The PDK used here is ASAP7 with modified .lib files: the timing, capacitance and power values were changed, while the .lef, .gds and wire RC files are unchanged. All results below are for the modified .lib, and differ from what the original PDK gives.

[src/rtl/pipe_hazard_ctrl.sv]
// Stall, flush and forwarding controller for a 5-stage RV32 pipeline.
// It handles load-use bubbles, EX redirects, LSU wait-state freezes with a timeout, and stall-cycle counting.
module pipe_hazard_ctrl #(
    parameter int unsigned LSU_TIMEOUT = 64,
    parameter int unsigned CNT_W       = 32
) (
    input  logic             clk_i,
    input  logic             reset_ni,
    input  logic [4:0]       id_rs1_addr_i,
    input  logic [4:0]       id_rs2_addr_i,
    input  logic             id_rs1_used_i,
    input  logic             id_rs2_used_i,
    input  logic [4:0]       ex_rs1_addr_i,
    input  logic [4:0]       ex_rs2_addr_i,
    input  logic [4:0]       ex_rd_addr_i,
    input  logic             ex_rd_wren_i,
    input  logic             ex_is_load_i,
    input  logic             ex_redirect_i,
    input  logic [4:0]       mem_rd_addr_i,
    input  logic             mem_rd_wren_i,
    input  logic [4:0]       wb_rd_addr_i,
    input  logic             wb_rd_wren_i,
    input  logic             lsu_req_i,
    input  logic             lsu_ack_i,
    output logic             pc_en_o,
    output logic             if_id_en_o,
    output logic             id_ex_en_o,
    output logic             ex_mem_en_o,
    output logic             mem_wb_en_o,
    output logic             if_id_flush_o,
    output logic             id_ex_flush_o,
    output logic [1:0]       fwd_a_sel_o,
    output logic [1:0]       fwd_b_sel_o,
    output logic             err_o,
    output logic [CNT_W-1:0] stall_cnt_o
);

    typedef enum logic [1:0] {
        ST_RUN      = 2'd0,
        ST_LSU_WAIT = 2'd1,
        ST_ERROR    = 2'd2
    } state_t;

    state_t           r_state;
    state_t           w_state_nxt;
    logic [15:0]      r_wait_cnt;
    logic [15:0]      w_wait_cnt_nxt;
    logic             r_err;
    logic [CNT_W-1:0] r_stall_cnt;
    logic             w_lsu_stall;
    logic             w_load_use;
    logic             w_release;

    // x0 is hardwired to zero, so it never creates a dependency.
    function automatic logic f_match(input logic [4:0] rs, input logic [4:0] rd, input logic en);
        return en && (rs != 5'd0) && (rs == rd);
    endfunction

    function automatic logic [1:0] f_fwd_sel(input logic [4:0] rs, input logic [4:0] mem_rd,
                                             input logic mem_en, input logic [4:0] wb_rd,
                                             input logic wb_en);
        logic [1:0] sel;
        if (f_match(rs, mem_rd, mem_en)) begin
            sel = 2'b01;
        end else if (f_match(rs, wb_rd, wb_en)) begin
            sel = 2'b10;
        end else begin
            sel = 2'b00;
        end
        return sel;
    endfunction

    assign w_lsu_stall = lsu_req_i && !lsu_ack_i;
    assign w_load_use  = ex_is_load_i && ex_rd_wren_i &&
                         (f_match(id_rs1_addr_i, ex_rd_addr_i, id_rs1_used_i) ||
                          f_match(id_rs2_addr_i, ex_rd_addr_i, id_rs2_used_i));
    assign w_release   = ((r_state == ST_RUN) && !w_lsu_stall) ||
                         ((r_state == ST_LSU_WAIT) && lsu_ack_i);

    // State and LSU wait counter register
    always_ff @(posedge clk_i or negedge reset_ni) begin
        if (!reset_ni) begin
            r_state    <= ST_RUN;
            r_wait_cnt <= 16'd0;
        end else begin
            r_state    <= w_state_nxt;
            r_wait_cnt <= w_wait_cnt_nxt;
        end
    end

    // Next-state logic; the timeout fires on the edge where the wait count would reach LSU_TIMEOUT
    always_comb begin
        w_state_nxt    = r_state;
        w_wait_cnt_nxt = r_wait_cnt;
        case (r_state)
            ST_RUN: begin
                if (w_lsu_stall) begin
                    w_state_nxt    = ST_LSU_WAIT;
                    w_wait_cnt_nxt = 16'd1;
                end else begin
                    w_wait_cnt_nxt = 16'd0;
                end
            end
            ST_LSU_WAIT: begin
                if (lsu_ack_i) begin
                    w_state_nxt    = ST_RUN;
                    w_wait_cnt_nxt = 16'd0;
                end else if (r_wait_cnt >= 16'(LSU_TIMEOUT - 1)) begin
                    w_state_nxt    = ST_ERROR;
                    w_wait_cnt_nxt = r_wait_cnt + 16'd1;
                end else begin
                    w_wait_cnt_nxt = r_wait_cnt + 16'd1;
                end
            end
            ST_ERROR: begin
                w_state_nxt = ST_ERROR;
            end
            default: begin
                w_state_nxt    = ST_RUN;
                w_wait_cnt_nxt = 16'd0;
            end
        endcase
    end

    // Enables, flushes and forwarding selects; everything idles while reset is held
    always_comb begin
        pc_en_o       = 1'b0;
        if_id_en_o    = 1'b0;
        id_ex_en_o    = 1'b0;
        ex_mem_en_o   = 1'b0;
        mem_wb_en_o   = 1'b0;
        if_id_flush_o = 1'b0;
        id_ex_flush_o = 1'b0;
        fwd_a_sel_o   = 2'b00;
        fwd_b_sel_o   = 2'b00;
        if (!reset_ni) begin
            fwd_a_sel_o = 2'b00;
        end else begin
            fwd_a_sel_o = f_fwd_sel(ex_rs1_addr_i, mem_rd_addr_i, mem_rd_wren_i,
                                    wb_rd_addr_i, wb_rd_wren_i);
            fwd_b_sel_o = f_fwd_sel(ex_rs2_addr_i, mem_rd_addr_i, mem_rd_wren_i,
                                    wb_rd_addr_i, wb_rd_wren_i);
            if (!w_release) begin
                pc_en_o = 1'b0;
            end else if (ex_redirect_i) begin
                pc_en_o       = 1'b1;
                if_id_en_o    = 1'b1;
                id_ex_en_o    = 1'b1;
                ex_mem_en_o   = 1'b1;
                mem_wb_en_o   = 1'b1;
                if_id_flush_o = 1'b1;
                id_ex_flush_o = 1'b1;
            end else if (w_load_use) begin
                id_ex_en_o    = 1'b1;
                id_ex_flush_o = 1'b1;
                ex_mem_en_o   = 1'b1;
                mem_wb_en_o   = 1'b1;
            end else begin
                pc_en_o     = 1'b1;
                if_id_en_o  = 1'b1;
                id_ex_en_o  = 1'b1;
                ex_mem_en_o = 1'b1;
                mem_wb_en_o = 1'b1;
            end
        end
    end

    // Sticky error flag and saturating stall-cycle counter
    always_ff @(posedge clk_i or negedge reset_ni) begin
        if (!reset_ni) begin
            r_err       <= 1'b0;
            r_stall_cnt <= '0;
        end else begin
            r_err <= r_err || (w_state_nxt == ST_ERROR);
            if (!pc_en_o && (r_stall_cnt != {CNT_W{1'b1}})) begin
                r_stall_cnt <= r_stall_cnt + CNT_W'(1);
            end else begin
                r_stall_cnt <= r_stall_cnt;
            end
        end
    end

    assign err_o       = r_err;
    assign stall_cnt_o = r_stall_cnt;

endmodule

[config.mk]
export PLATFORM = asap7
export DESIGN_NAME = pipe_hazard_ctrl
export DESIGN_NICKNAME = d
export VERILOG_FILES = /design/src/rtl/pipe_hazard_ctrl.sv
export SDC_FILE = /design/constraint.sdc
export NUM_CORES = 1
export LEC_CHECK = 0
export CORE_MARGIN = 1.2
export CORE_UTILIZATION = 45
export CORNER = WC
export CTS_BUF_LIST = BUFx2_ASAP7_75t_R
export DETAILED_ROUTE_END_ITERATION = 8
export DONT_BUFFER_PORTS = 1
export PLACE_DENSITY = 0.69
export SLEW_MARGIN = 20
export SYNTH_ARGS = -nofsm -noshare
export SYNTH_HDL_FRONTEND = slang
export SYNTH_SLANG_ARGS = --single-unit
export WC_NLDM_LIB_FILES = /design/modified/asap7sc7p5t_AO_RVT_SS_nldm_211120.lib /design/modified/asap7sc7p5t_INVBUF_RVT_SS_nldm_220122.lib /design/modified/asap7sc7p5t_OA_RVT_SS_nldm_211120.lib /design/modified/asap7sc7p5t_SIMPLE_RVT_SS_nldm_211120.lib /design/modified/asap7sc7p5t_SEQ_RVT_SS_nldm_220123.lib
[constraint.sdc]
# times in ps, capacitances in fF
create_clock -name clk_i -period 860 [get_ports clk_i]
set_input_delay 129 -clock clk_i [delete_from_list [all_inputs] [get_ports clk_i]]
set_output_delay 129 -clock clk_i [all_outputs]
set_load 1 [all_outputs]
[asap7_excerpts/config.mk]
# Excerpt of asap7/config.mk
# The design's config.mk overrides what is set with ?=.
export DONT_USE_CELLS          = *x1p*_ASAP7* *xp*_ASAP7*
export DONT_USE_CELLS          += SDF* ICG*
export MIN_ROUTING_LAYER       ?= M2
export MIN_CLK_ROUTING_LAYER   ?= M4
export MAX_ROUTING_LAYER       ?= M7
[asap7_excerpts/tech.lef]
# Excerpt of asap7/lef/asap7_tech_1x_201209.lef
LAYER M2
  TYPE ROUTING ;
  DIRECTION HORIZONTAL ;
  WIDTH 0.018 ;
  PITCH 0.045 0.036 ;
END M2
LAYER M3
  TYPE ROUTING ;
  DIRECTION VERTICAL ;
  PITCH 0.036 ;
  WIDTH 0.018 ;
END M3
LAYER M4
  TYPE ROUTING ;
  DIRECTION HORIZONTAL ;
  PITCH 0.048 ;
  WIDTH 0.024 ;
END M4
LAYER M5
  TYPE ROUTING ;
  DIRECTION VERTICAL ;
  PITCH 0.048 ;
  WIDTH 0.024 ;
END M5
LAYER M6
  TYPE ROUTING ;
  DIRECTION HORIZONTAL ;
  PITCH 0.064 ;
  WIDTH 0.032 ;
END M6
LAYER M7
  TYPE ROUTING ;
  DIRECTION VERTICAL ;
  PITCH 0.064 ;
  WIDTH 0.032 ;
  TYPE ROUTING ;
  DIRECTION VERTICAL ;
END M7
# Excerpt of asap7/lef/asap7sc7p5t_28_R_1x_220121a.lef
SITE asap7sc7p5t
  CLASS CORE ;
  SIZE 0.054 BY 0.270 ;
END asap7sc7p5t
[asap7_excerpts/setRC.tcl]
# Excerpt of asap7/setRC.tcl
# kohm/um and fF/um, for estimates until the routed wires are extracted.
set_layer_rc -layer M2 -resistance 4.62311E-02 -capacitance 1.84542E-01
set_layer_rc -layer M3 -resistance 3.63251E-02 -capacitance 1.53955E-01
set_layer_rc -layer M4 -resistance 2.03083E-02 -capacitance 1.89434E-01
set_layer_rc -layer M5 -resistance 1.93005E-02 -capacitance 1.71593E-01
set_layer_rc -layer M6 -resistance 1.18619E-02 -capacitance 1.76146E-01
set_layer_rc -layer M7 -resistance 1.25311E-02 -capacitance 1.47030E-01
set_wire_rc -signal -resistance 3.23151E-02 -capacitance 1.73323E-01
set_wire_rc -clock -resistance 5.13971E-02 -capacitance 1.44549E-01
[asap7_excerpts/modified/cells.lib]
/* Modified .lib (not the original ASAP7 values) */
/* An excerpt, not the whole library; the values are the modified ones that the flow read. Cells:
   for some kinds of gate, the type with the most total area after synthesis of the first run. It
   also covers part of the worst setup path after layout of the first run. Delay tables are given
   for some arcs of that path, cut to the rows and columns near its slews and loads. Of an arc's
   conditions, only those that set its delay on the path are kept. The other tables are samples, cut
   to their first index points. Units and nominal conditions, the same in each file, are given once.
   Other cells, attributes and tables are omitted. */
/* /design/modified/asap7sc7p5t_AO_RVT_SS_nldm_211120.lib (modified) */
library (asap7sc7p5t_AO_RVT_SS_nldm_211120) {
  delay_model : table_lookup;
  capacitive_load_unit (1,ff);
  leakage_power_unit : "1pW";
  time_unit : "1ps";
  voltage_unit : "1V";
  nom_voltage : 0.63;
  lu_table_template (delay_template_7x7_x1) {
    variable_1 : input_net_transition;
    variable_2 : total_output_net_capacitance;
  }
  cell (AO21x1_ASAP7_75t_R) {
    area : 0.08748;
    leakage_power () {
      value : 1324.32;
    }
    pin (Y) {
      direction : output;
      function : "(A1 * A2) + (B)";
      timing () {
        related_pin : "A1";
        timing_sense : positive_unate;
        timing_type : combinational;
        cell_rise (delay_template_7x7_x1) {
          index_1 ("5, 10");
          index_2 ("0.72, 1.44");
          values ( \
            "33.6066, 40.7579", \
            "35.3264, 42.4819" \
          );
        }
      }
    }
    pin (A1) {
      direction : input;
      capacitance : 0.627697;
    }
    pin (A2) {
      direction : input;
      capacitance : 0.644467;
    }
    pin (B) {
      direction : input;
      capacitance : 0.645552;
    }
  }
}
/* /design/modified/asap7sc7p5t_INVBUF_RVT_SS_nldm_220122.lib (modified) */
library (asap7sc7p5t_INVBUF_RVT_SS_nldm_211120) {
  lu_table_template (delay_template_7x7_x1) {
    variable_1 : input_net_transition;
    variable_2 : total_output_net_capacitance;
  }
  cell (BUFx2_ASAP7_75t_R) {
    area : 0.0729;
    leakage_power () {
      value : 2300.8;
    }
    pin (Y) {
      direction : output;
      function : "A";
      timing () {
        related_pin : "A";
        timing_sense : positive_unate;
        timing_type : combinational;
        cell_rise (delay_template_7x7_x1) {
          index_1 ("160, 320");
          index_2 ("2.88, 5.76, 11.52, 23.04");
          values ( \
            "90.0542, 103.392, 128.84, 178.629", \
            "116.599, 130.735, 155.847, 205.679" \
          );
        }
      }
    }
    pin (A) {
      direction : input;
      capacitance : 0.7091;
    }
  }
  cell (INVx1_ASAP7_75t_R) {
    area : 0.04374;
    leakage_power () {
      value : 721.301;
    }
    pin (Y) {
      direction : output;
      function : "!A";
      timing () {
        related_pin : "A";
        timing_sense : negative_unate;
        timing_type : combinational;
        cell_rise (delay_template_7x7_x1) {
          index_1 ("5, 10, 20");
          index_2 ("0.72, 1.44, 2.88");
          values ( \
            "9.24051, 13.5997, 22.2072", \
            "10.8861, 15.2753, 23.8927", \
            "14.1453, 18.6268, 27.2635" \
          );
        }
      }
    }
    pin (A) {
      direction : input;
      capacitance : 0.648218;
    }
  }
}
/* /design/modified/asap7sc7p5t_OA_RVT_SS_nldm_211120.lib (modified) */
library (asap7sc7p5t_OA_RVT_SS_nldm_211120) {
  lu_table_template (delay_template_7x7_x1) {
    variable_1 : input_net_transition;
    variable_2 : total_output_net_capacitance;
  }
  cell (OAI21x1_ASAP7_75t_R) {
    area : 0.11664;
    leakage_power () {
      value : 1794.66;
    }
    pin (Y) {
      direction : output;
      function : "(!A1 * !A2) + (!B)";
      timing () {
        related_pin : "A1";
        timing_sense : negative_unate;
        timing_type : combinational;
        cell_rise (delay_template_7x7_x1) {
          index_1 ("5, 10, 20");
          index_2 ("0.72, 1.44");
          values ( \
            "19.1924, 25.1311", \
            "20.9841, 26.8947", \
            "24.8265, 30.7519" \
          );
        }
      }
    }
    pin (A1) {
      direction : input;
      capacitance : 1.07965;
    }
    pin (A2) {
      direction : input;
      capacitance : 0.918085;
    }
    pin (B) {
      direction : input;
      capacitance : 1.22594;
    }
  }
}
/* /design/modified/asap7sc7p5t_SIMPLE_RVT_SS_nldm_211120.lib (modified) */
library (asap7sc7p5t_SIMPLE_RVT_SS_nldm_211120) {
  lu_table_template (delay_template_7x7_x1) {
    variable_1 : input_net_transition;
    variable_2 : total_output_net_capacitance;
  }
  power_lut_template (power_template_7x7_x1) {
    variable_1 : input_transition_time;
    variable_2 : total_output_net_capacitance;
  }
  cell (AND4x1_ASAP7_75t_R) {
    area : 0.10206;
    leakage_power () {
      value : 2531.62;
    }
    pin (Y) {
      direction : output;
      function : "(A * B * C * D)";
      timing () {
        related_pin : "A";
        timing_sense : positive_unate;
        timing_type : combinational;
        cell_rise (delay_template_7x7_x1) {
          index_1 ("5, 10");
          index_2 ("0.72, 1.44, 2.88");
          values ( \
            "39.1827, 45.6972, 56.7521", \
            "40.2212, 46.7125, 57.6849" \
          );
        }
      }
    }
    pin (A) {
      direction : input;
      capacitance : 0.768755;
    }
    pin (B) {
      direction : input;
      capacitance : 0.710208;
    }
    pin (C) {
      direction : input;
      capacitance : 0.70516;
    }
    pin (D) {
      direction : input;
      capacitance : 0.731809;
    }
  }
  cell (NAND2x1_ASAP7_75t_R) {
    area : 0.08748;
    leakage_power () {
      value : 1019.9;
    }
    pin (Y) {
      direction : output;
      function : "(!A) + (!B)";
      timing () {
        related_pin : "A";
        timing_sense : negative_unate;
        timing_type : combinational;
        cell_rise (delay_template_7x7_x1) {
          index_1 ("5, 10, 20");
          index_2 ("0.72, 1.44, 2.88");
          values ( \
            "17.5116, 23.0643, 33.9357", \
            "19.4351, 25.0355, 35.952", \
            "23.5738, 29.1401, 40.057" \
          );
        }
      }
    }
    pin (A) {
      direction : input;
      capacitance : 1.24861;
    }
    pin (B) {
      direction : input;
      capacitance : 1.248;
    }
  }
  cell (NOR2x1_ASAP7_75t_R) {
    area : 0.08748;
    leakage_power () {
      value : 2393.98;
    }
    pin (Y) {
      direction : output;
      function : "(!A * !B)";
    }
    pin (A) {
      direction : input;
      capacitance : 0.968411;
    }
    pin (B) {
      direction : input;
      capacitance : 0.984324;
    }
  }
  cell (NOR3x1_ASAP7_75t_R) {
    area : 0.16038;
    pin (Y) {
      direction : output;
      function : "(!A * !B * !C)";
      timing () {
        related_pin : "B";
        timing_sense : negative_unate;
        timing_type : combinational;
        cell_rise (delay_template_7x7_x1) {
          index_1 ("40, 80, 160");
          index_2 ("5.76, 11.52, 23.04");
          values ( \
            "68.5798, 112.143, 198.949", \
            "79.7116, 123.315, 210.271", \
            "95.9244, 144.761, 231.477" \
          );
        }
      }
    }
    pin (A) {
      direction : input;
      capacitance : 1.27375;
    }
    pin (B) {
      direction : input;
      capacitance : 1.23471;
    }
    pin (C) {
      direction : input;
      capacitance : 1.18824;
    }
  }
  cell (OR3x2_ASAP7_75t_R) {
    area : 0.10206;
    pin (Y) {
      direction : output;
      function : "(A) + (B) + (C)";
      timing () {
        related_pin : "B";
        timing_sense : positive_unate;
        timing_type : combinational;
        cell_fall (delay_template_7x7_x1) {
          index_1 ("40, 80, 160");
          index_2 ("1.44, 2.88, 5.76");
          values ( \
            "64.8235, 71.699, 82.5679", \
            "74.2038, 81.141, 92.0855", \
            "87.9526, 95.167, 106.631" \
          );
        }
      }
      timing () {
        related_pin : "C";
        timing_sense : positive_unate;
        timing_type : combinational;
        cell_fall (delay_template_7x7_x1) {
          index_1 ("20, 40, 80");
          index_2 ("5.76, 11.52, 23.04");
          values ( \
            "79.165, 97.0552, 128.77", \
            "83.0453, 100.955, 132.678", \
            "90.2926, 108.241, 139.982" \
          );
        }
      }
    }
    pin (A) {
      direction : input;
      capacitance : 0.582724;
    }
    pin (B) {
      direction : input;
      capacitance : 0.539286;
    }
    pin (C) {
      direction : input;
      capacitance : 0.570594;
    }
  }
  cell (OR4x1_ASAP7_75t_R) {
    area : 0.10206;
    leakage_power () {
      value : 908.996;
    }
    pin (Y) {
      direction : output;
      function : "(A) + (B) + (C) + (D)";
      internal_power () {
        related_pin : "D";
        rise_power (power_template_7x7_x1) {
          index_1 ("5, 10, 20");
          index_2 ("0.72, 1.44, 2.88");
          values ( \
            "0.0815214, 0.0843525, 0.0866705", \
            "0.0796915, 0.0824581, 0.0849234", \
            "0.0762063, 0.0781187, 0.0809306" \
          );
        }
      }
    }
    pin (A) {
      direction : input;
      capacitance : 0.587227;
    }
    pin (B) {
      direction : input;
      capacitance : 0.540473;
    }
    pin (C) {
      direction : input;
      capacitance : 0.536204;
    }
    pin (D) {
      direction : input;
      capacitance : 0.556443;
    }
  }
  cell (OR5x2_ASAP7_75t_R) {
    area : 0.13122;
    pin (Y) {
      direction : output;
      function : "(A) + (B) + (C) + (D) + (E)";
      timing () {
        related_pin : "E";
        timing_sense : positive_unate;
        timing_type : combinational;
        cell_rise (delay_template_7x7_x1) {
          index_1 ("40, 80, 160");
          index_2 ("1.44, 2.88, 5.76");
          values ( \
            "47.279, 53.3503, 64.1611", \
            "61.3899, 67.5074, 78.3503", \
            "81.3504, 87.9101, 98.9672" \
          );
        }
      }
    }
    pin (A) {
      direction : input;
      capacitance : 0.511321;
    }
    pin (B) {
      direction : input;
      capacitance : 0.457997;
    }
    pin (C) {
      direction : input;
      capacitance : 0.456246;
    }
    pin (D) {
      direction : input;
      capacitance : 0.458731;
    }
    pin (E) {
      direction : input;
      capacitance : 0.498752;
    }
  }
  cell (TIEHIx1_ASAP7_75t_R) {
    area : 0.04374;
    leakage_power () {
      value : 0.959242;
    }
    pin (H) {
      direction : output;
      function : "1";
    }
  }
  cell (XNOR2x2_ASAP7_75t_R) {
    area : 0.16038;
    leakage_power () {
      value : 3476.76;
    }
    pin (Y) {
      direction : output;
      function : "(A * B) + (!A * !B)";
      timing () {
        related_pin : "B";
        timing_sense : positive_unate;
        timing_type : combinational;
        when : "A";
        cell_rise (delay_template_7x7_x1) {
          index_1 ("10, 20, 40");
          index_2 ("1.44, 2.88");
          values ( \
            "49.2359, 57.9211", \
            "53.981, 62.6458", \
            "64.0432, 72.6553" \
          );
        }
      }
      internal_power () {
        related_pin : "B";
        when : "!A";
        rise_power (power_template_7x7_x1) {
          index_1 ("5, 10, 20");
          index_2 ("1.44, 2.88, 5.76");
          values ( \
            "0.428882, 0.435001, 0.440925", \
            "0.424958, 0.430948, 0.436894", \
            "0.421087, 0.427112, 0.433087" \
          );
        }
      }
    }
    pin (A) {
      direction : input;
      capacitance : 0.99241;
    }
    pin (B) {
      direction : input;
      capacitance : 0.94467;
    }
  }
}
/* /design/modified/asap7sc7p5t_SEQ_RVT_SS_nldm_220123.lib (modified) */
library (asap7sc7p5t_SEQ_RVT_SS_nldm_220123) {
  lu_table_template (delay_template_7x7) {
    variable_1 : input_net_transition;
    variable_2 : total_output_net_capacitance;
  }
  power_lut_template (passive_power_template_7x1) {
    variable_1 : input_transition_time;
  }
  cell (DFFASRHQNx1_ASAP7_75t_R) {
    area : 0.37908;
    leakage_power () {
      value : 4965.44;
    }
    pin (QN) {
      direction : output;
      function : "IQN";
      timing () {
        related_pin : "CLK";
        timing_sense : non_unate;
        timing_type : rising_edge;
        cell_fall (delay_template_7x7) {
          index_1 ("40, 80, 160");
          index_2 ("2.88, 5.76, 11.52");
          values ( \
            "148.924, 175.204, 217.082", \
            "163.072, 189.379, 231.263", \
            "183.117, 209.427, 251.337" \
          );
        }
      }
    }
    pin (CLK) {
      direction : input;
      capacitance : 0.499079;
      internal_power () {
        when : "(!D * !RESETN * !SETN * !QN)";
        rise_power (passive_power_template_7x1) {
          index_1 ("5, 10, 20");
          values ( \
            "0.184673, 0.183306, 0.181139" \
          );
        }
      }
    }
    pin (D) {
      direction : input;
      capacitance : 0.606983;
    }
    pin (RESETN) {
      direction : input;
      capacitance : 0.809629;
    }
    pin (SETN) {
      direction : input;
      capacitance : 1.18037;
    }
    ff (IQN,IQNN) {
      clear : "!SETN";
      clocked_on : "CLK";
      next_state : "!D";
      preset : "!RESETN";
    }
  }
}
The following results are with the modified .lib, not the original.
# == Word-level counts from Yosys, hierarchy flattened ==
# Cells that the tools add are included.
# totals
ff_bits,51
wordCells,72
input_bits,46
output_inout_bits,44
# op_classes
eq_ne,10
magnitude_cmp,1
addsub,2
mux,26
n_reduce_logical,29
# op_table
cell,count
one-hot mux 16 bit (3 select lines),1
adder 32 x 1 -> 32 bit (second input constant),1
inequality test 32 bit (second input constant),1
== test 5 bit,6
nonzero test 5 bit,4
logical AND 1 bit,18
2-to-1 mux 2 bit,9
adder 16 x 1 -> 16 bit (second input constant),1
greater-or-equal comparator 16 x 6 -> 1 bit (second input constant),1
2-to-1 mux 16 bit,1
2-to-1 mux 1 bit,14
one-hot mux 2 bit (3 select lines),1
== test 2 bit (second input constant),2
logical NOT 1 bit,3
logical OR 1 bit,3
== test 2 x 1 -> 1 bit (second input constant),1
logical NOT 2 bit,1

# == Depth between registers and ports, before layout ==
# Gate-level depths: netlist of the first run.
# depth
word_depth,11
depth_mapped,8

# == Worst setup path after synthesis of the first run ==
# OpenSTA, ideal clock, no wires.
# synth_timing
path_kind,input -> output
from,input port id_rs2_addr_i[0]
to,output port pc_en_o
required_ps,731.0
slack_ps,174.5
cell_stages,7
t_arrival_ps,556.5
path_buffers,2
cell_sequence,XNOR2x2 OA211x2 AND5x1 AO221x2 INVx3 BUFx4f BUFx2
# synth_via
elab_chain_len,9
elab_cells_between_ends,10
classes_between,eq/ne: 1; mux: 4; reduce/logical: 5
# synth_lines
element,line_no,text
"start, declared",10,"input logic [4:0] id_rs2_addr_i,"
nonzero test 5 bit,56,return en && (rs != 5'd0) && (rs == rd);
logical AND 1 bit,56,
logical AND 1 bit *,56,
logical OR 1 bit *,75,"(f_match(id_rs1_addr_i, ex_rd_addr_i, id_rs1_used_i) ||"
logical AND 1 bit *,74,assign w_load_use = ex_is_load_i && ex_rd_wren_i &&
2-to-1 mux 1 bit * (4 in a row),-,
"end, declared",25,"output logic pc_en_o,"
# Mark *: on every way between the ends. The rest lies on a longest branch, timed or not.

# == Final worst setup path of the first run ==
# layout_timing
from,"register r_stall_cnt[0], in the netlist stall_cnt_o[0]"
to,"register r_stall_cnt[3], in the netlist stall_cnt_o[3]"
# layout_via
elab_chain_len,2
elab_cells_between_ends,3
classes_between,add/sub: 1; eq/ne: 1; reduce/logical: 1
# layout_lines
element,line_no,text
"start, declared",49,logic [CNT_W-1:0] r_stall_cnt;
"start signal, assigned",176,r_stall_cnt <= r_stall_cnt + CNT_W'(1);
"start signal, assigned",178,r_stall_cnt <= r_stall_cnt;
"parallel branches: the longest is 2 deep, another holds adder 32 x 1 -> 32 bit",-,
# Several ways; the timed one is not identified.
# A chain may end at the register's enable or synchronous reset.

# == The excerpt's cells in the synthesized netlist of the first run ==
# synth_cell_usage
cell,count,area_um2
DFFASRHQNx1,51,19.333
XNOR2x2,45,7.217
OR4x1,22,2.245
INVx1,51,2.231
OAI21x1,16,1.866
AO21x1,21,1.837
AND4x1,9,0.919
NOR2x1,7,0.612
NAND2x1,6,0.525
BUFx2,7,0.510
NOR3x1,3,0.481
OR5x2,3,0.394
OR3x2,2,0.204
TIEHIx1,1,0.044
other types (21),95,10.162
total,339,48.581

# == Slew, load and delay along the final worst setup path of the first run ==
# With extracted wires. A load is pins plus wire; the timer also models wire resistance, so a delay can differ from the table's value at that load.
# layout_launch
path_kind,register -> register
launch_clock_arrival_ps,131.1
# layout_arcs
cell,arc,edges,wire_delay_in_ps,input_transition_ps,fanout,load_fF,cell_delay_ps
DFFASRHQNx1,CLK -> QN,rise -> fall,0.0,106.1,6,4.32,182.7
OR4x2,D -> Y,fall -> fall,0.2,97.9,5,3.92,102.3
OR3x2,B -> Y,fall -> fall,0.4,45.8,8,5.25,81.8
OR3x2,C -> Y,fall -> fall,0.4,47.7,11,8.49,92.2
NOR3x1,B -> Y,fall -> rise,1.4,65.9,13,9.87,106.2
BUFx2,A -> Y,rise -> rise,1.4,191.5,12,8.13,118.7
OR5x2,E -> Y,rise -> rise,0.9,92.9,1,0.99,62.6
XNOR2x2,B -> Y,rise -> rise,0.1,20.0,1,0.80,50.1
# layout_capture
t_arrival_ps,932.5
required_ps,964.8
slack_ps,32.3

The following results are with the modified .lib, not the original.
==> run_results.csv, run 1 <==
group,metric,value,unit
sta,rsz0062_at_grt,"false",
power,powerDensity,1366,nW/um2
detailed_routing,postRouteAntennaNets,0,
placed_design,numPortBuffers,0,
power,combinationalPowerShare,14.0,%
placed_design,place_congestion,0.5487,
critical_path,cp-end-kind,"flop",
logic_synthesis,synth_seq_cells,51,
run,cap_violations,0,
hold_path,hold_path_class,"primary input to flop",
clock_tree,htreeDepth,2,
floorplan,coreArea,103.0,um2
grt,grt_overflow,0,
detailed_routing,vias,3307,
finish,layout_common_cells,"INVx1 (51), DFFASRHQNx1 (51), TIEHIx1 (51)",
power,irDropWorstVdd,660.0,uV
finish,area_growth_syn_to_layout,9.363,%
critical_path,crit_family,"simple AND/OR/NAND/NOR gates",
critical_path,critical_path_arrival,933,ps
detailed_routing,first_pass_iters,2,
finish,num_antenna_cells,0,
detailed_routing,drc_errors,0,
critical_path,crit_path_start_kind,"flop",
grt,grt_usage,7.084,%
sta,maxSlewViolCount,0,
power,swShare,34.66,%
clock_tree,tritoncts,"built",
logic_synthesis,synth-seq-area-share,39.80,%
logic_synthesis,syn_area_per_cell,0.1433,um2
sta,tightest_slew,191.5,ps
power,seqPwrFrac,46.0,%
grt,grt_pass1_vias,3087,
sta,hold_viol_final,0,
critical_path,crit_path_top_delay_cell,"DFFASRHQNx1",
floorplan,dieArea,163.6,um2
sta,fmax,1.208,GHz
critical_path,path_class,"flop to flop",
sta,finalSetupViolCount,0,
detailed_routing,viasPerCell,7.097,
placed_design,dp_slack,54.00,ps
critical_path,crit_path_frequent_cell,"OR3x2",
placed_design,hpwl,737.9,um
power,p_leak,0.6311,uW
clock_tree,cts_made_buffers,5,
sta,clock_skew,18.36,ps
floorplan,rows,37,
sta,finalCritPeriodShare,96.25,%
clock_tree,clockBufferDepth,2,
logic_synthesis,yosys.area.top_type,"DFFASRHQNx1",
power,p_switching,25.16,uW
sta,fin_crit,827.7,ps
grt,grt_max_degree,52,
clock_tree,cts_setup_buffers,0,
critical_path,path_buf_inv,1,
logic_synthesis,netlist_area,48.58,um2
finish,fin_area,53.13,um2
finish,nNetsFinal,437,
logic_synthesis,synth.area.top_cells,"DFFASRHQNx1 (40%), XNOR2x2 (15%), OR4x1 (4.6%)",
power,totalPowerFinal,72.59,uW
outcome,outcome,"complete, no violations",
power,p_int,46.80,uW
grt,grt_first_pass_wirelength,1.541,mm
logic_synthesis,ys.flop_type,"DFFASRHQNx1",
placed_design,post_dp_cell_area,52.02,um2
sta,relSlewSlack,40.16,%
clock_tree,clock-sinks,51,
floorplan,dieHeight,12.79,um
detailed_routing,detail_route.iter0.violations,60,
sta,fin_ws,32.26,ps
clock_tree,clk_pin_slew,106,ps
detailed_routing,wl_per_cell,2.036,um
floorplan,die_w,12.79,um
critical_path,cp.required,965,ps
logic_synthesis,synth_cells,339,
power,clock_power_share,40.0,%
floorplan,start_util,47.15,%
clock_tree,insertion_delay,136,ps
clock_tree,cts-root-buf,"BUFx2",
logic_synthesis,async_reset_ff_share,100.0,%
logic_synthesis,yosysWarnings,1,
critical_path,critPathMaxStageDelay,183,ps
sta,fin_tns_setup,0,ps
critical_path,cp_max_fo,13,
detailed_routing,drt-total-wl,949,um
logic_synthesis,synthDominantCellAreaShare,39.80,%
finish,utilization,51.56,%
floorplan,pin_count,90,
logic_synthesis,yosys.cell_types.count,35,
critical_path,path_cells,"OR4x2, OR3x2, OR3x2, NOR3x1, BUFx2, OR5x2, XNOR2x2",
finish,drive_gt1_share,27.04,%
## metrics by stage
step,cells,hold slack [ps]
floorplan,389,92.84
CTS,464,12.81
global placement,453,94.29
detailed placement,453,94.31
finish,466,7.885
global route,466,0.4221
## routing by layer
metal / wire (um) / up-vias / track usage, %
M7: 0 / - / 0
M6: 0 / 0 / 0
M5: 73 / 0 / 2.987
M4: 99 / 66 / 2.878
M3: 439 / 208 / 13.51
M2: 336 / 1809 / 15.52
M1: - / 1224 / -
## final cells by class
cell class	instances	area, um2
fillers	527	49.91
multi-input cells	224	25.92
inverters	52	2.304
clock buffers	5	0.3645
flip-flops and latches	51	19.33
clock inverters	3	0.2479
repair buffers	6	0.5686
well taps	74	2.158
tie cells	51	2.231
## cells in the mapped netlist (4+ instances only)
library cell	number
OR3x1	19
OR4x2	9
DFFASRHQNx1	51
AND4x1	9
AND2x2	8
OR5x1	4
OR2x2	5
BUFx2	7
XNOR2x2	45
AO21x1	21
OAI21x1	16
NAND2x1	6
AND5x1	5
NOR2x1	7
OA21x2	12
AND3x1	7
XNOR2x1	4
INVx1	51
OA211x2	4
OR4x1	22
## worst register-to-register path, delay by kind of cell (launching register included)
kind / cells / stage delay (ps)
buffers and inverters: 1 / 120
DFF: 1 / 183
and+or+nand+nor: 5 / 448
xor gates and xnor gates: 1 / 50
## cell families after synthesis
family	Yosys count	synth area share, %
flops	51	39.80
xor+xnor	49	16.30
buf+inv	63	6.753
other cells	1	0.09004
simple gates	112	23.23
compound gates	63	13.84
## flip-flops by register name (all words and copies together) (netlist names)
signal and flops:
err_o 1, r_state 2, r_wait_cnt 16, stall_cnt_o 32
## power by group through the flow
| stage | sequential, uW | combinational, uW | clock [uW] |
|---|---|---|---|
| 5_1_grt | 33.5 | 10.6 | 31.4 |
| 3_3_place_gp | 34.3 | 8.42 | 0 |
| 2_1_floorplan | 34.3 | 8.33 | 0 |
| 3_5_place_dp | 34.3 | 8.51 | 0 |
| 6_report | 33.4 | 10.1 | 29.1 |
| 4_1_cts | 33.4 | 10.1 | 29.7 |
## final timing paths
| kind | startpoint | to | slack, ps | cells after the start |
|---|---|---|---|---|
| min in group asynchronous | reset_ni | stall_cnt_o[17]$_DFFE_PN0P_ | 22 | 2 |
| min | lsu_ack_i | r_state[1]$_DFF_PN0_ | 8 | 2 |
| min reg2reg | err_o$_DFF_PN0_ | err_o$_DFF_PN0_ | 124 | 3 |
| max reg2reg | stall_cnt_o[0]$_DFFE_PN0P_ | stall_cnt_o[3]$_DFFE_PN0P_ | 32 | 7 |
| max | stall_cnt_o[0]$_DFFE_PN0P_ | stall_cnt_o[3]$_DFFE_PN0P_ | 32 | 7 |
| max in group asynchronous | reset_ni | err_o$_DFF_PN0_ | 758 | 2 |
## timing repair
item	in CTS	in global routing
endpoints found under the hold margin	52	0
hold buffers	3	0
endpoints found under the setup margin	0	0
Note: power is estimated with default switching activity, not from simulation.
==> run 2, diff against run 1 <==
Settings changed: CORE_UTILIZATION 45 to 59, PLACE_DENSITY 0.69 to 0.84.
The following results are with the modified .lib, not the original.
==> run_results.csv, run 2 (synthesis gave the netlist of run 1 again) <==
group,metric,value,unit
floorplan,coreArea,80.35,um2
sta,finalSetupViolCount,0,
finish,area_growth_syn_to_layout,8.582,%
detailed_routing,drt-total-wl,907,um
sta,tightest_slew,233.2,ps
critical_path,crit_path_start_kind,"flop",
clock_tree,cts-root-buf,"BUFx2",
detailed_routing,detail_route.iter0.violations,102,
finish,n_fill_cell,412,
critical_path,critical_path_arrival,870,ps
critical_path,path_class,"flop to flop",
grt,grt_pass1_vias,3085,
sta,fmax,1.298,GHz
critical_path,cp-end-kind,"flop",
clock_tree,cts_made_buffers,5,
power,p_leak,0.6298,uW
detailed_routing,wl_m4,119,um
sta,fin_tns_setup,0,ps
clock_tree,insertion_delay,131,ps
finish,drive_gt1_share,26.67,%
grt,grt_max_degree,52,
grt,grt_usage,8.324,%
critical_path,path_cells,"OR4x2, OR3x2, OR3x2, NOR3x1, BUFx6f, OR5x2, XNOR2x2",
floorplan,dieHeight,11.47,um
critical_path,r2r_slack,90,ps
hold_path,hold_path_class,"primary input to flop",
placed_design,hpwl,716.6,um
critical_path,setup.worst_path.start,"stall_cnt_o[0]$_DFFE_PN0P_",
finish,num_antenna_cells,0,
sta,clock_skew,18.52,ps
detailed_routing,drc_errors,0,
placed_design,numPortBuffers,0,
detailed_routing,maxUsedRoutingLayer,"M5",
detailed_routing,viasPerCell,7.368,
clock_tree,clock-sinks,51,
floorplan,die_w,11.47,um
floorplan,start_util,60.46,%
outcome,outcome,"complete, no violations",
power,irDropWorstVdd,657.1,uV
floorplan,rows,33,
floorplan,pin_count,90,
detailed_routing,m2_length,288,um
detailed_routing,first_pass_iters,4,
finish,layout_common_cells,"INVx1 (51), DFFASRHQNx1 (51), TIEHIx1 (51)",
sta,hold_viol_final,0,
clock_tree,clockBufferDepth,2,
critical_path,cp_max_fo,16,
clock_tree,clk_pin_slew,106,ps
grt,grt_first_pass_wirelength,1.468,mm
critical_path,reg2reg_from,"stall_cnt_o[0]$_DFFE_PN0P_",
detailed_routing,postRouteAntennaNets,0,
detailed_routing,dr_wl_m3,435,um
clock_tree,htreeDepth,2,
power,powerDensity,1329,nW/um2
floorplan,dieArea,131.7,um2
run,cap_violations,0,
grt,grt_overflow,0,
sta,maxSlewViolCount,0,
placed_design,place_congestion,0.5877,
hold_path,min_from,"lsu_ack_i",
clock_tree,tritoncts,"built",
detailed_routing,wl_per_cell,1.989,um
sta,relSlewSlack,27.13,%
finish,largest_reg_flops,32,
clock_tree,cts_setup_buffers,0,
finish,utilization,65.65,%
finish,nNetsFinal,435,
critical_path,crit_path_top_delay_cell,"DFFASRHQNx1",
critical_path,cp.required,960,ps
critical_path,critPathMaxStageDelay,181,ps
sta,fin_crit,770.3,ps
sta,finalCritPeriodShare,89.57,%
sta,rsz0062_at_grt,"false",
detailed_routing,vias,3360,
critical_path,crit_path_frequent_cell,"OR3x2",
## run 2: cell count changes in the layout (fill, tap and decap cells not counted), sizes merged
cell	previous run	this run
BUF	11	9
## run 2: through the flow
stage	setup WS [ps]	total power (uW)	hold slack, ps	cell area, um2	cells
5_1_grt	70.38	72.76	4.155	52.75	456
2_1_floorplan	174.5	42.66	92.84	50.77	389
6_report	89.66	70.11	16.01	52.75	456
4_1_cts	95.96	70.59	12.45	52.75	456
3_3_place_gp	125.6	42.72	95.41	51.86	445
3_5_place_dp	112.4	42.84	95.31	51.86	445
## run 2: repair_timing
action / CTS / global route
setup endpoints to repair: 0 / 0
hold buffers: 3 / 0
hold endpoints to repair: 52 / 0
## run 2: power by group
| part | internal (uW) | total (uW) | leakage (uW) | switching, uW |
|---|---|---|---|---|
| logic | 5.32 | 10.1 | 0.467 | 4.34 |
| registers | 33.2 | 33.3 | 0.154 | 0 |
| clock network | 7.69 | 26.7 | 0.00864 | 19.0 |
| total | 46.2 | 70.1 | 0.630 | 23.3 |
## run 2: layer usage
metal | track usage (%) | vias up
M7 | 0 | -
M6 | 0 | 0
M5 | 3.428 | 0
M4 | 3.621 | 61
M3 | 16.22 | 290
M2 | 17.64 | 1790
M1 | - | 1219
## run 2: worst paths after layout
| kind | endpoint | cells past startpoint |
|---|---|---|
| setup / recovery | stall_cnt_o[3]$_DFFE_PN0P_ | 7 |
| hold / removal | r_state[0]$_DFF_PN0_ | 3 |
| setup reg to reg | stall_cnt_o[3]$_DFFE_PN0P_ | 7 |
| hold reg to reg | stall_cnt_o[24]$_DFFE_PN0P_ | 1 |
| max in group asynchronous | stall_cnt_o[27]$_DFFE_PN0P_ | 2 |
| min in group asynchronous | stall_cnt_o[25]$_DFFE_PN0P_ | 2 |
## run 2: final cells by class
cell class,count,area (um2),area share (%)
Tie cell,51,2.231,4.229
Sequential cell,51,19.33,36.65
Inverter,52,2.304,4.367
Tap cell,66,1.925,3.648
Clock inverter,3,0.2041,0.3870
Multi-Input combinational cell,224,25.92,49.14
Timing Repair Buffer,4,0.4666,0.8845
Clock buffer,5,0.3645,0.6910
## run 2: worst max-delay path: cells and delay by family, from the launching register on
kind                   cells  cell delay (ps)
AND/OR/NAND/NOR            5              420
flip-flops                 1              181
buffers and inverters      1               88
XOR/XNOR                   1               51
==> run 3, diff against run 2 <==
Settings changed: BUFFER_PORTS_ARGS set to -buffer_cell BUFx2_ASAP7_75t_R, CAP_MARGIN set to 15, CORE_UTILIZATION 59 to 56, DONT_BUFFER_PORTS 1 to unset, PLACE_DENSITY 0.84 to 0.9.
The following results are with the modified .lib, not the original.
==> run_results.csv, run 3 (synthesis gave the netlist of run 1 again) <==
group,metric,value,unit
sta,hold_viol_final,0,
finish,area_growth_syn_to_layout,21.28,%
critical_path,cp-end-kind,"output port",
sta,tightest_slew,228.1,ps
finish,n_fill_cell,398,
clock_tree,clockBufferDepth,2,
clock_tree,cts_hold_buf,0,
placed_design,numPortBuffers,89,
finish,drive_gt1_share,39.71,%
clock_tree,cts-root-buf,"BUFx2",
hold_path,hold_path_class,"primary input to flop",
sta,maxSlewViolCount,0,
sta,finalSetupViolCount,0,
placed_design,hpwl,811.8,um
clock_tree,clk_pin_slew,91,ps
placed_design,dp_slack,124.3,ps
detailed_routing,drc_errors,0,
detailed_routing,drt-total-wl,995,um
finish,final_common_cell,"BUFx2",
clock_tree,cts_setup_buffers,0,
critical_path,critical_path_arrival,685,ps
detailed_routing,viasPerCell,6.768,
sta,rsz0062_at_grt,"false",
grt,grt_overflow,0,
clock_tree,cts_made_buffers,5,
grt,grt_max_degree,52,
sta,finalCritPeriodShare,94.62,%
grt,grt_pass1_vias,3534,
critical_path,setup.worst_path.start,"r_state[0]$_DFF_PN0_",
critical_path,endpoint,"if_id_en_o",
clock_tree,htreeDepth,2,
sta,fmax,1.229,GHz
floorplan,dieArea,137.2,um2
sta,clock_skew,17.62,ps
detailed_routing,postRouteAntennaNets,0,
run,cap_violations,0,
detailed_routing,vias,3668,
sta,fin_ws,46.25,ps
sta,relSlewSlack,28.71,%
power,p_leak,0.7768,uW
clock_tree,tritoncts,"built",
critical_path,r2r_cells,7,
clock_tree,cts-resized-gates,0,
critical_path,reg2reg_from,"stall_cnt_o[0]$_DFFE_PN0P_",
critical_path,r2r_slack,103,ps
detailed_routing,wl_per_cell,1.836,um
outcome,outcome,"complete, no violations",
critical_path,cp.required,731,ps
critical_path,path_class,"flop to output port",
clock_tree,clock-sinks,51,
sta,fin_tns_setup,0,ps
detailed_routing,detail_route.iter0.violations,121,
power,irDropWorstVdd,746.0,uV
sta,fin_crit,813.7,ps
critical_path,r2r_end,"stall_cnt_o[21]$_DFFE_PN0P_",
floorplan,rows,33,
power,powerDensity,1260,nW/um2
critical_path,cp_max_fo,28,
finish,num_antenna_cells,0,
finish,largest_reg_flops,32,
floorplan,coreArea,82.27,um2
finish,layout_common_cells,"BUFx2 (93), INVx1 (52), DFFASRHQNx1 (51), TIEHIx1 (51), XNOR2x2 (45)",
detailed_routing,first_pass_iters,4,
clock_tree,insertion_delay,130,ps
floorplan,start_util,59.05,%
finish,nNetsFinal,522,
power,totalPowerFinal,74.22,uW
floorplan,die_w,11.71,um
grt,grt_usage,8.952,%
floorplan,pin_count,90,
floorplan,dieHeight,11.71,um
critical_path,crit_path_start_kind,"flop",
grt,grt_first_pass_wirelength,1.638,mm
placed_design,place_congestion,0.5510,
[run 3: changes by cell type in the layout (fill, tap and decap cells not counted)]
| cell | previous run | this run |
|---|---|---|
| BUFx3 | 0 | 1 |
| BUFx2 | 7 | 93 |
| INVx1 | 51 | 52 |
| BUFx8 | 1 | 0 |
| BUFx6f | 1 | 0 |
| BUFx5 | 0 | 1 |
| BUFx4 | 0 | 1 |
| INVx4 | 1 | 0 |
| INVx2 | 2 | 0 |
| INVx3 | 1 | 2 |
[run 3: critical path, cell delays in order, from the launching register on]
cell and delay [ps]:
DFFASRHQNx1 178, INVx1 47, OAI21x1 43, NAND3x1 29, AO221x2 116, INVx3 68, BUFx2 71
[run 3: area by class of cell]
cell class	count	area, um2	share of cell area (%)
clock inverter	2	0.1166	0.1980
tap	66	1.925	3.267
clock buffer	5	0.3645	0.6187
inverter	52	2.304	3.910
tie	51	2.231	3.786
timing repair buffer	91	6.721	11.41
sequential	51	19.33	32.81
multi-input combinational	224	25.92	44.00
[run 3: power breakdown]
group          internal (uW)  switching, uW  leakage, uW  total (uW)
clock                   7.15           18.3      0.00719        25.5
sequential              33.2              0        0.154        33.3
combinational           8.05           6.76        0.616        15.4
[run 3: metrics by stage]
stage	std cells	hold WS (ps)	cell area [um2]	utilization, %
after floorplan	389	92.84	50.77	-
after global placement	535	122.6	58.44	71.03
after detailed placement	535	123.6	58.44	71.03
after CTS	542	26.74	58.92	71.61
after global routing	542	26.16	58.92	71.61
final	542	29.99	58.92	71.61
[run 3: worst min path at each step]
stage,from,end,cells after the start
CTS,lsu_ack_i,r_state[0]$_DFF_PN0_,3
global route,lsu_ack_i,r_state[0]$_DFF_PN0_,3
finish,lsu_ack_i,r_state[0]$_DFF_PN0_,3
floorplan,reset_ni,err_o$_DFF_PN0_,0
global placement,err_o$_DFF_PN0_,err_o$_DFF_PN0_,3
detailed placement,err_o$_DFF_PN0_,err_o$_DFF_PN0_,3
[run 3: per-layer routing]
| layer | routed length, um | up-vias | track usage (%) | share of wire (%) |
|---|---|---|---|---|
| M1 | - | 1392 | - | - |
| M2 | 326 | 1953 | 19.08 | 33 |
| M3 | 518 | 269 | 18.87 | 52 |
| M4 | 110 | 54 | 2.867 | 11 |
| M6 | 0 | 0 | 0 | 0 |
| M5 | 40 | 0 | 2.746 | 4.0 |
| M7 | 0 | - | 0 | 0 |
